<file path="src/rtl/cook_timer.sv">
// BCD MM:SS countdown timer for the microwave controller.
// Keypad digits shift in from the right while idle. The count runs one second
// per CLKS_PER_SEC cycles while the magnetron latch (mag_on) is high, and it
// freezes when mag_on drops. timer_done goes back to the magnetron control.
//
// Handshake: digit_valid is a one-cycle strobe with no back-pressure. A digit
// is taken only in IDLE, when clearn is high, mag_on is low and digit <= 9.
// In every other case the strobe is dropped.
module cook_timer #(
  parameter int CLKS_PER_SEC = 100000000
) (
  input  logic       clk,
  input  logic       rst_n,
  input  logic       mag_on,
  input  logic       clearn,
  input  logic       digit_valid,
  input  logic [3:0] digit,
  output logic [3:0] min_tens,
  output logic [3:0] min_ones,
  output logic [3:0] sec_tens,
  output logic [3:0] sec_ones,
  output logic       timer_done,
  output logic       done_pulse,
  output logic       cooking
);

  localparam int PW = (CLKS_PER_SEC > 1) ? $clog2(CLKS_PER_SEC) : 1;
  localparam logic [PW-1:0] TERM = PW'(CLKS_PER_SEC - 1);

  typedef enum logic [1:0] {IDLE, COOK, PAUSE} state_t;

  // state is kept as a named signal so that checkers can bind to it.
  state_t        state, state_nx;
  logic [PW-1:0] presc, presc_nx;
  logic [3:0]    mt_nx, mo_nx, st_nx, so_nx;
  logic [3:0]    mt_dec, mo_dec, st_dec, so_dec;
  logic          pulse_nx;
  logic          tick;
  logic          dec_zero;

  assign tick       = (presc == TERM);
  assign timer_done = (min_tens == 4'd0) && (min_ones == 4'd0) &&
                      (sec_tens == 4'd0) && (sec_ones == 4'd0);
  assign cooking    = (state == COOK);
  assign dec_zero   = (mt_dec == 4'd0) && (mo_dec == 4'd0) &&
                      (st_dec == 4'd0) && (so_dec == 4'd0);

  // BCD decrement of MM:SS by one second. A seconds borrow reloads 59.
  // 0:00 stays at 0:00.
  always_comb begin
    mt_dec = min_tens;
    mo_dec = min_ones;
    st_dec = sec_tens;
    so_dec = sec_ones;
    if (sec_ones != 4'd0) begin
      so_dec = sec_ones - 4'd1;
    end else if (sec_tens != 4'd0) begin
      so_dec = 4'd9;
      st_dec = sec_tens - 4'd1;
    end else if (min_ones != 4'd0) begin
      so_dec = 4'd9;
      st_dec = 4'd5;
      mo_dec = min_ones - 4'd1;
    end else if (min_tens != 4'd0) begin
      so_dec = 4'd9;
      st_dec = 4'd5;
      mo_dec = 4'd9;
      mt_dec = min_tens - 4'd1;
    end
  end

  // Next state, digits, prescaler and pulse. Clear wins over mag_on handling,
  // and mag_on handling wins over digit entry.
  always_comb begin
    state_nx = state;
    presc_nx = presc;
    mt_nx    = min_tens;
    mo_nx    = min_ones;
    st_nx    = sec_tens;
    so_nx    = sec_ones;
    pulse_nx = 1'b0;
    if (!clearn) begin
      state_nx = IDLE;
      presc_nx = '0;
      mt_nx    = 4'd0;
      mo_nx    = 4'd0;
      st_nx    = 4'd0;
      so_nx    = 4'd0;
    end else begin
      case (state)
        IDLE: begin
          if (mag_on) begin
            // Starting with an empty count is a protocol violation, so stay here.
            if (!timer_done) state_nx = COOK;
          end else if (digit_valid && (digit <= 4'd9)) begin
            mt_nx = min_ones;
            mo_nx = sec_tens;
            st_nx = sec_ones;
            so_nx = digit;
          end
        end
        COOK: begin
          presc_nx = tick ? '0 : presc + PW'(1);
          if (tick) begin
            mt_nx = mt_dec;
            mo_nx = mo_dec;
            st_nx = st_dec;
            so_nx = so_dec;
            if (dec_zero) begin
              pulse_nx = 1'b1;
              state_nx = IDLE;
              presc_nx = '0;
            end else if (!mag_on) begin
              state_nx = PAUSE;
            end
          end else if (!mag_on) begin
            state_nx = PAUSE;
          end
        end
        PAUSE: begin
          // The prescaler holds here, so a partial second carries over when cooking resumes.
          if (mag_on) state_nx = COOK;
        end
        default: state_nx = IDLE;
      endcase
    end
  end

  // Register stage with asynchronous reset.
  always_ff @(posedge clk or negedge rst_n) begin
    if (!rst_n) begin
      state      <= IDLE;
      presc      <= '0;
      min_tens   <= 4'd0;
      min_ones   <= 4'd0;
      sec_tens   <= 4'd0;
      sec_ones   <= 4'd0;
      done_pulse <= 1'b0;
    end else begin
      state      <= state_nx;
      presc      <= presc_nx;
      min_tens   <= mt_nx;
      min_ones   <= mo_nx;
      sec_tens   <= st_nx;
      sec_ones   <= so_nx;
      done_pulse <= pulse_nx;
    end
  end

endmodule

</file>
<file path="config.mk">
export PLATFORM = asap7
export DESIGN_NAME = cook_timer
export DESIGN_NICKNAME = d
export VERILOG_FILES = /design/src/rtl/cook_timer.sv
export SDC_FILE = /design/constraint.sdc
export NUM_CORES = 1
export LEC_CHECK = 0
export BUFFER_PORTS_ARGS = -buffer_cell BUFx3_ASAP7_75t_R
export CAP_MARGIN = 20
export CORE_MARGIN = 1.2
export CORE_UTILIZATION = 35
export CORNER = WC
export CTS_CLUSTER_DIAMETER = 20
export DETAILED_ROUTE_END_ITERATION = 7
export HOLD_SLACK_MARGIN = 8.0
export PLACE_DENSITY_LB_ADDON = 0.2
export SETUP_SLACK_MARGIN = 30.0
export SYNTH_ARGS = -nofsm -noshare
export SYNTH_HDL_FRONTEND = slang
export SYNTH_SLANG_ARGS = --single-unit
</file>
<file path="constraint.sdc">
# times in ps, capacitances in fF
create_clock -name clk -period 510 [get_ports clk]
set_clock_uncertainty 10 [all_clocks]
set_input_delay 102 -clock clk [delete_from_list [all_inputs] [get_ports clk]]
set_output_delay 102 -clock clk [all_outputs]
set_load 1 [all_outputs]
</file>
# After elaboration in Yosys (flattened, before gate mapping)
# Index checks and enable logic that the tools add are counted.
# W data, S select, Z words.
# op_classes
add_sub_neg	5
magnitude_cmp	1
n_eq_ne	11
n_mux	53
n_reduce_logical	22
# op_table
operator	count
$mux W27	5
$mux W4	32
$logic_not A4 Y1	8
$pmux W4 S2	4
$add A27 B1 Y27 const B	1
$eq A27 B27 Y1 const B	1
$reduce_bool A4 Y1	4
$sub A4 B1 Y4 const B	4
$ne A3 B3 Y1 const B	5
$mux W2	7
$logic_and A1 B1 Y1	7
$pmux W2 S3	1
$le A4 B4 Y1 const B	1
$mux W1	4
$reduce_and A4 Y1	1
$ne A3 B1 Y1 const B	1
$ne A3 B2 Y1 const B	1
$reduce_and A3 Y1	1
$eq A2 B1 Y1 const B	1
$eq A2 B2 Y1 const B	1
$logic_not A2 Y1	1
$ne A2 B1 Y1 const B	1
# totals
register_bits	46
wordCells	99

# Logic depth before layout (Yosys ltp)
# Gate-level depths: netlist of run 1.
# logic_depth
ltp_word	13
ltp_mapped	9

# Worst setup path before layout of run 1
# Ideal clock, no wire load.
# synth_path
path_kind	reg-to-reg
start	reg presc[4]
end	reg presc[24]
t_arrival_ps	521.8
t_required_ps	467.0
path_slack_ps	-54.8
stages_incl_launch_ff	8
period_less_slack_ps	564.8
cell_sequence	DFFASRHQNx1 OR5x1 OR4x1 OR5x1 OR4x1 NAND2x1 OA211x2 BUFx3
# synth_between
elab_chain_cells	6
# synth_rtl
item	line	source
start, declared	34	logic [PW-1:0] presc, presc_nx;
start signal, assigned	141	presc <= presc_nx;
$add A27 B1 Y27 or $eq A27 B27 Y1 (tied branches)	103, 41	
$mux W27	103	presc_nx = tick ? '0 : presc + PW'(1);
$mux W27	109	if (dec_zero) begin
$mux W27 (*)	104	if (tick) begin
$mux W27 (*)	90	case (state)
$mux W27 (*)	82	if (!clearn) begin
# Mark *: on every way between the ends. The rest lies on a longest branch, timed or not. The select of a mux whose other input is x is not followed.
# A chain may end at the register's enable or synchronous reset.

# Worst setup path in the final report of run 1
# layout_path
start	reg presc[1]
end	reg min_tens[3]
# layout_between
elab_chain_cells	3
# layout_rtl
item	line	source
$eq A27 B27 Y1	41	assign tick = (presc == TERM);
$ne A3 B2 Y1 (no line)	n/a	
$reduce_and A4 Y1 (no line)	n/a	
end signal, assigned	142	min_tens <= mt_nx;
end, declared	18	output logic [3:0] min_tens,
# No other way between the ends.

==> results.json, run 1 <==
{
  "status": "finished with violations",
  "violations": "negative setup slack",
  "fmax_ghz": 1.94,
  "crit_required_ps": 581,
  "tightestPinTransition_ps": 216,
  "p_per_area_nw_per_um2": 3530,
  "io_buffers": 27,
  "yosys-top-cells-area": "DFFASRHQNx1, NAND2x1, AO21x1, AND2x2, AND3x1",
  "register_area_um2": 17.4,
  "diodes": 0,
  "die_h_um": 13.7,
  "grt_pass1_wl_mm": 1.65,
  "drive_gt1_frac": 0.384,
  "synth_most_common_cell": "DFFASRHQNx1",
  "final_core_util": 0.457,
  "routed_wl_mm": 1.04,
  "postRouteAntennaNets": 0,
  "synth.distinct_cells": 29,
  "post-route-min-period_ps": 515,
  "cts_root_buf": "BUFx4",
  "fill_cells": 695,
  "max_cap_viol_count": 0,
  "syn-cell-area_um2": 44.4,
  "multiInputGateArea_um2": 24.4,
  "hold_ws_ps": 38.1,
  "clock_power_share": 0.229,
  "p_int_uw": 119,
  "ir_drop_uv": 1490,
  "cp_max_fo": 10,
  "drtIter0Drc": 66,
  "coreArea_um2": 124,
  "area_growth_pct": 27.5,
  "fin_area_um2": 56.6,
  "synth.largest_area_cell": "DFFASRHQNx1",
  "dp_cells": 523,
  "yosys_warnings": 1,
  "clk_latency_ps": 85,
  "initial_utilization": 0.359,
  "nets": 474,
  "relSlewSlack": 0.325,
  "crit_type": "flip-flop to flip-flop",
  "yosys.area.top_type_share": 0.393,
  "ys_top_cells_by_count": "DFFASRHQNx1, INVx1, NAND2x1",
  "grt_max_degree": 47,
  "grt_usage": 0.0693,
  "dp_hpwl_um": 766,
  "postCtsHoldBufs": 0,
  "synth_top_flop_cell": "DFFASRHQNx1",
  "yosys_register_bits": 46,
  "avgRoutedWirePerCell_um": 1.89,
  "finalHoldViolCount": 0,
  "num_vias": 3688,
  "die_w_um": 13.7,
  "min_period_over_period": 1.01,
  "syn_avg_cell_area_um2": 0.132,
  "setup_viol": 10,
  "combPwrFrac": 0.461,
  "cts_tree": "done",
  "yosysSeqAreaShare": 0.393,
  "seqPwrFrac": 0.310,
  "first_pass_iters": 4,
  "htreeDepth": 2,
  "r2r.worst_path.cells": 7,
  "power_uw": 200,
  "fp.dieArea_um2": 187,
  "p_leak_nw": 614,
  "layout.cells.non_filler": 548,
  "gp_congestion": 0.550,
  "hold_class": "input port to async pin",
  "row_count": 41,
  "rsz0062_at_grt": "true",
  "numCtsBuffers": 5,
  "ios": 28,
  "syn_inst": 336,
  "async_flop_share": 1.00,
  "overflow": 0,
  "grt_pass1_vias": 3333,
  "layout_setup_ws_ps": -4.71,
  "clockBufferDepth": 2,
  "slew_viol_final": 0,
  "worst_setup_path_start_kind": "flip-flop",
  "p_sw_frac": 0.403,
  "clk_pin_slew_ps": 42,
  "avgViaCountPerCell": 6.73,
  "crit_arrival_ps": 586,
  "dpl-instance-area_um2": 54.0,
  "drcViolationCount": 0,
  "p_sw_uw": 80.5,
  "clkSinkCount": 46,
  "critPathCaptureType": "flip-flop"
}
-- routing by layer --
| layer | GRT usage | wire length, um | vias up |
|---|---|---|---|
| M7 | 0 | 0 | - |
| M6 | 0 | 0 | 0 |
| M5 | 0.0181 | 25 | 0 |
| M4 | 0.0132 | 68 | 19 |
| M3 | 0.132 | 495 | 197 |
| M2 | 0.175 | 446 | 2068 |
| M1 | - | - | 1404 |
-- registers in the layout, indices dropped and copies added, names as in the netlist --
signal	cells
sec_tens	4
min_ones	4
min_tens	4
presc	27
state	2
sec_ones	4
done_pulse	1
-- repair_timing --
action | 4_1_cts | 5_1_grt
endpoints found under the setup margin | 34 | 34
pin swaps | 9 | 9
resized for setup | 14 | 5
setup buffers | 12 | 5
-- placed cells by master, fill, tap and decap left out, drive strengths merged, types with 12 or more instances in the layout --
cell type,Yosys,final
OR3,17,17
INV,31,33
AND3,21,21
DFFASRHQN,46,46
OA21,17,17
BUF,24,107
NAND2,29,29
AND2,21,21
AO21,28,28
OR4,15,15
TIEHI,1,46
OAI21,12,12
-- through the flow --
stage               worst slack [ps]  setup TNS (ps)
finish                         -4.71           -13.4
global route                   -19.8            -224
CTS                            -2.80           -4.74
detailed placement             -1.81           -1.81
global placement                4.96               0
floorplan                      -54.4            -341
-- power by group through the flow --
stage	logic (mW)	registers, mW	clock network, mW
6_report	0.0921	0.0619	0.0459
5_1_grt	0.0969	0.0624	0.0488
4_1_cts	0.0910	0.0620	0.0467
3_5_place_dp	0.0870	0.0642	0
3_3_place_gp	0.0867	0.0641	0
2_1_floorplan	0.0650	0.0647	0
-- kinds of logic (layout without fill, tap and decap cells) --
kind of cell / count (synthesis) / in the layout / synth area share
buffers and inverters: 55 / 140 / 0.0722
xor gates and xnor gates: 9 / 9 / 0.0325
and+or+nand+nor: 139 / 139 / 0.294
other: 1 / 46 / 0.000985
DFF: 46 / 46 / 0.393
AOI/OAI and AO/OA: 86 / 86 / 0.207
-- worst max-delay path, cell delays in order (launching register included) --
cell	delay, ps
DFFASRHQNx1	99
OR4x1	79
OR4x1	62
OR5x1	78
OA211x2	65
BUFx6f	37
AO21x1	35
AO32x1	44
-- path summary, 6_finish.rpt --
check	slack [ps]	start	to
max reg2reg	-5	presc[1]	min_tens[3]
min	38	rst_n	presc[22]
min reg2reg	87	presc[15]	presc[15]
min in group clk	53	mag_on	state[0]
max in group asynchronous	399	rst_n	sec_ones[0]
max	-5	presc[1]	min_tens[3]
-- layout make-up --
| type | count | area share |
|---|---|---|
| Inverter | 31 | 0.0245 |
| Multi-Input combinational cell | 234 | 0.431 |
| Tap cell | 82 | 0.0422 |
| Timing Repair Buffer | 101 | 0.146 |
| Clock buffer | 6 | 0.0103 |
| Tie cell | 46 | 0.0355 |
| Sequential cell | 46 | 0.308 |
| Clock inverter | 2 | 0.00283 |
Note: power is estimated with default switching activity, not from simulation.
==> run 2: changes to the inputs <==
--- a/config.mk
+++ b/config.mk
@@ -12,6 +12,7 @@
 export CORNER = WC
 export CTS_CLUSTER_DIAMETER = 20
 export DETAILED_ROUTE_END_ITERATION = 7
+export GPL_TIMING_DRIVEN = 0
 export HOLD_SLACK_MARGIN = 8.0
 export PLACE_DENSITY_LB_ADDON = 0.2
 export SETUP_SLACK_MARGIN = 30.0
==> results.json, run 2 (synthesis gave the netlist of run 1 again) <==
{
  "status": "finished with violations",
  "violations": "negative setup slack",
  "coreArea_um2": 124,
  "clk_pin_slew_ps": 43,
  "layout_commonest_cell": "BUFx2",
  "largest_register_ffs": 27,
  "numCtsBuffers": 5,
  "postRouteAntennaNets": 0,
  "reg2reg_slack_ps": -36,
  "htreeDepth": 2,
  "dp_hpwl_um": 735,
  "post-route-min-period_ps": 546,
  "p_per_area_nw_per_um2": 3560,
  "overflow": 0,
  "first_pass_iters": 4,
  "initial_utilization": 0.359,
  "gp_congestion": 0.548,
  "clk_latency_ps": 87,
  "critPathCaptureType": "flip-flop",
  "r2r.worst_path.cells": 9,
  "setup_viol": 22,
  "drtIter0Drc": 102,
  "crit_type": "flip-flop to flip-flop",
  "clockBufferDepth": 2,
  "cts_root_buf": "BUFx4",
  "cp_slowest_stage_delay_ps": 105,
  "p_leak_nw": 670,
  "ios": 28,
  "layout_setup_ws_ps": -35.9,
  "die_w_um": 13.7,
  "hold_class": "input port to async pin",
  "fmax_ghz": 1.83,
  "num_vias": 3805,
  "cts_tree": "done",
  "rsz0062_at_grt": "true",
  "nets": 494,
  "crit_path_start": "presc[4]",
  "diodes": 0,
  "crit_arrival_ps": 597,
  "setup-tns-final_ps": -540,
  "dp_cells": 490,
  "finalHoldViolCount": 0,
  "postCtsHoldBufs": 0,
  "cpMaxStageDelayCell": "DFFASRHQNx1",
  "cp_max_fo": 10,
  "max_cap_viol_count": 0,
  "relSlewSlack": 0.300,
  "crit_required_ps": 561,
  "grt_max_degree": 47,
  "die_h_um": 13.7,
  "avgViaCountPerCell": 6.70,
  "path_cells": "BUFx3 > OR4x1 > OR3x1 > OR5x1 > OA211x2 > BUFx6f > BUFx12f > NOR2x1 > AO22x1",
  "fp.dieArea_um2": 187,
  "slew_viol_final": 0,
  "tightestPinTransition_ps": 224,
  "area_growth_pct": 32.5,
  "worst_setup_path_start_kind": "flip-flop",
  "min_period_over_period": 1.07,
  "row_count": 41,
  "drcViolationCount": 0,
  "fill_cells": 708,
  "layout.cells.non_filler": 568,
  "grt_pass1_vias": 3416,
  "drive_gt1_frac": 0.407,
  "ir_drop_uv": 1830,
  "io_buffers": 27,
  "regToRegStartpoint": "presc[4]",
  "clkSinkCount": 46,
  "grt_usage": 0.0758,
  "pre_cts_ws_ps": -79.6,
  "grt_pass1_wl_mm": 1.76,
  "routed_wl_mm": 1.13,
  "hold_ws_ps": 34.5,
  "final_cell_mix": "BUFx2, BUFx3, DFFASRHQNx1, TIEHIx1, INVx1",
  "multiInputGateArea_um2": 24.4,
  "r2r_end": "sec_ones[3]",
  "register_area_um2": 17.4,
  "avgRoutedWirePerCell_um": 1.99,
  "largest_register": "presc"
}
run 2: cell types whose count changed in the layout (fill, tap and decap cells not counted):
cell,before,now
BUFx12f,0,1
AND4x1,5,7
BUFx2,66,61
BUFx3,30,50
AND4x2,3,1
OR3x1,17,16
OR2x2,5,4
BUFx6f,6,10
OR2x6,0,1
AND2x4,7,6
OR3x2,0,1
AND2x2,14,15
run 2: where the power goes:
group          internal, mW  total (mW)  switching (mW)
Combinational        0.0499       0.102          0.0516
Sequential           0.0584      0.0611         0.00255
Clock                0.0169      0.0467          0.0298
Total                 0.125       0.210          0.0839
run 2: per-layer routing:
layer  track usage  part of all wire  wire length, um  vias to the layer above
M7               0                 0                0                        -
M6               0                 0                0                        0
M5          0.0226             0.025               28                        0
M4          0.0156             0.082               92                       22
M3           0.151              0.49              551                      194
M2           0.181              0.40              455                     2145
M1               -                 -                -                     1444
run 2: how the worst max path moves through the flow:
stage / to / slack [ps] / cells after the start
after floorplan: presc[24] / -54 / 7
after global placement: presc[24] / -77 / 7
after detailed placement: presc[24] / -80 / 7
after CTS: sec_ones[0] / -30 / 9
after global routing: sec_ones[3] / -45 / 9
final: sec_ones[3] / -36 / 9
run 2: critical path: cells and delay by family, from the launching register on:
kind                   cells  cell delay (ps)
DFF                        1              105
and+or+nand+nor            4              205
buffers and inverters      3              104
AOI/OAI and AO/OA          2               93
run 2: through the flow:
stage                     power (mW)  area [um2]   util
after floorplan                0.130        46.9      -
after global routing           0.218        58.8  0.476
after CTS                      0.209        57.2  0.462
final                          0.210        58.8  0.476
after global placement         0.149        51.7  0.418
after detailed placement       0.149        51.7  0.418
run 2: final cells by class:
cell class,instances,share of cell area
multi-input combinational,234,0.415
sequential,46,0.296
timing repair buffer,97,0.135
buffer,24,0.0429
tap,82,0.0406
tie,46,0.0342
inverter,31,0.0235
clock buffer,6,0.00991
clock inverter,2,0.00273
run 2: what timing repair did:
| item | in CTS | in global routing |
|---|---|---|
| setup buffers | 51 | 18 |
| cloned | 2 | 0 |
| pin swaps | 17 | 24 |
| endpoints found under the setup margin | 34 | 35 |
| gates resized for setup | 27 | 12 |
==> run 3: changes to the inputs <==
--- a/config.mk
+++ b/config.mk
@@ -10,12 +10,14 @@
 export CORE_MARGIN = 1.2
 export CORE_UTILIZATION = 35
 export CORNER = WC
+export CTS_BUF_LIST = BUFx8_ASAP7_75t_R
 export CTS_CLUSTER_DIAMETER = 20
 export DETAILED_ROUTE_END_ITERATION = 7
 export GPL_TIMING_DRIVEN = 0
 export HOLD_SLACK_MARGIN = 8.0
 export PLACE_DENSITY_LB_ADDON = 0.2
 export SETUP_SLACK_MARGIN = 30.0
+export SLEW_MARGIN = 15
 export SYNTH_ARGS = -nofsm -noshare
 export SYNTH_HDL_FRONTEND = slang
 export SYNTH_SLANG_ARGS = --single-unit
==> constraint.sdc (replaced) <==
# times in ps, capacitances in fF
create_clock -name clk -period 600 [get_ports clk]
set_clock_uncertainty 10 [all_clocks]
set_input_delay 120 -clock clk [delete_from_list [all_inputs] [get_ports clk]]
set_output_delay 120 -clock clk [all_outputs]
set_load 1 [all_outputs]
==> results.json, run 3 (synthesis gave the netlist of run 1 again) <==
{
  "fp.dieArea_um2": 187,
  "rsz0062_at_grt": "true",
  "layout_setup_ws_ps": 39.5,
  "register_area_um2": 17.4,
  "routed_wl_mm": 1.01,
  "nets": 440,
  "setup-tns-final_ps": 0,
  "pre_cts_ws_ps": 8.48,
  "max_cap_viol_count": 0,
  "die_h_um": 13.7,
  "p_leak_nw": 550,
  "cp_top_family": "simple AND/OR/NAND/NOR gates",
  "min_period_over_period": 0.934,
  "relSlewSlack": 0.321,
  "grt_usage": 0.0679,
  "postCtsHoldBufs": 0,
  "ir_drop_uv": 1190,
  "num_vias": 3507,
  "worst_setup_path_start_kind": "flip-flop",
  "drcViolationCount": 0,
  "wl_m2_um": 440,
  "clk_latency_ps": 71,
  "row_count": 41,
  "post-route-min-period_ps": 561,
  "tightestPinTransition_ps": 217,
  "finalHoldViolCount": 0,
  "postRouteAntennaNets": 0,
  "drive_gt1_frac": 0.317,
  "largest_register": "presc",
  "multiInputGateArea_um2": 23.7,
  "critPathCaptureType": "flip-flop",
  "fmax_ghz": 1.78,
  "crit_type": "flip-flop to flip-flop",
  "path_cells": "OR5x1 > OR4x1 > OR5x1 > OR4x1 > NAND2x1 > OA211x2 > BUFx3",
  "largest_register_ffs": 27,
  "numCtsBuffers": 5,
  "cts_tree": "done",
  "crit_arrival_ps": 592,
  "grt_pass1_vias": 3163,
  "clockBufferDepth": 2,
  "ios": 28,
  "io_buffers": 27,
  "hold_class": "input port to async pin",
  "status": "finished, final reports clean",
  "drtIter0Drc": 104,
  "cts_root_buf": "BUFx8",
  "grt_pass1_wl_mm": 1.61,
  "htreeDepth": 2,
  "clkSinkCount": 46,
  "dr_wl_m3_um": 477,
  "area_growth_pct": 20.5,
  "dp_hpwl_um": 722,
  "p_per_area_nw_per_um2": 3260,
  "overflow": 0,
  "wl_m4_um": 70,
  "final_cell_mix": "DFFASRHQNx1, TIEHIx1, BUFx2",
  "clk_pin_slew_ps": 27,
  "first_pass_iters": 3,
  "cp.buffers_inverters": 1,
  "cp_slowest_stage_delay_ps": 104,
  "avgViaCountPerCell": 6.82,
  "die_w_um": 13.7,
  "gp_congestion": 0.556,
  "slew_viol_final": 0,
  "cpMaxStageDelayCell": "DFFASRHQNx1",
  "fill_cells": 677,
  "coreArea_um2": 124,
  "grt_max_degree": 47,
  "crit_required_ps": 632,
  "cp_max_fo": 6,
  "setup_viol": 0,
  "avgRoutedWirePerCell_um": 1.97,
  "initial_utilization": 0.359,
  "diodes": 0
}
==> run 3: cell types whose count changed in the layout (fill, tap and decap cells not counted), moves of 2 or more <==
cell,change
AND2x2,+6
AND2x4,-6
BUFx2,-27
BUFx3,-20
BUFx4,-5
BUFx6f,-8
BUFx8,+5
INVx1,+3
INVx2,-2
==> run 3: worst paths after layout <==
| check | start | end | slack [ps] | depth (start not counted) |
|---|---|---|---|---|
| max | presc[4] | presc[24] | 39 | 7 |
| max reg2reg | presc[4] | presc[24] | 39 | 7 |
| min | rst_n | presc[23] | 78 | 1 |
| min reg2reg | presc[15] | presc[15] | 88 | 1 |
| max in group asynchronous | rst_n | sec_tens[3] | 456 | 1 |
| min in group clk | presc[15] | presc[15] | 88 | 1 |
==> run 3: per-stage QoR <==
step | instance area, um2 | utilization | power (mW) | hold slack, ps | std cells
6_report | 53.5 | 0.432 | 0.174 | 78.2 | 514
2_1_floorplan | 46.4 | - | 0.109 | 80.6 | 381
4_1_cts | 53.1 | 0.429 | 0.174 | 80.7 | 510
3_3_place_gp | 51.1 | 0.413 | 0.125 | 87.2 | 490
3_5_place_dp | 51.1 | 0.413 | 0.125 | 90.2 | 490
5_1_grt | 53.5 | 0.432 | 0.182 | 80.9 | 514
==> run 3: area by class of cell <==
class | instances | area share
Sequential cell | 46 | 0.326
Tie cell | 46 | 0.0376
Inverter | 31 | 0.0253
Timing Repair Buffer | 43 | 0.0665
Clock inverter | 3 | 0.00382
Tap cell | 82 | 0.0447
Clock buffer | 5 | 0.0164
Multi-Input combinational cell | 234 | 0.443
Buffer | 24 | 0.0365
==> run 3: power by group <==
group | switching [mW] | total, mW | internal, mW
registers | 0.00432 | 0.0544 | 0.0500
clock network | 0.0253 | 0.0491 | 0.0237
logic | 0.0376 | 0.0708 | 0.0328
total | 0.0672 | 0.174 | 0.107
==> run 3: routing by layer <==
layer	up-vias	global-route usage	share of wire
M7	-	0	0
M5	0	0.0177	0.025
M1	1336	-	-
M3	160	0.129	0.47
M6	0	0	0
M4	19	0.0152	0.069
M2	1992	0.170	0.43
==> run 3: what timing repair did <==
action / CTS / global route
pin swaps: 2 / 2
setup buffers: 12 / 4
resized for setup: 1 / 4
endpoints found under the setup margin: 19 / 16
cloned: 0 / 0
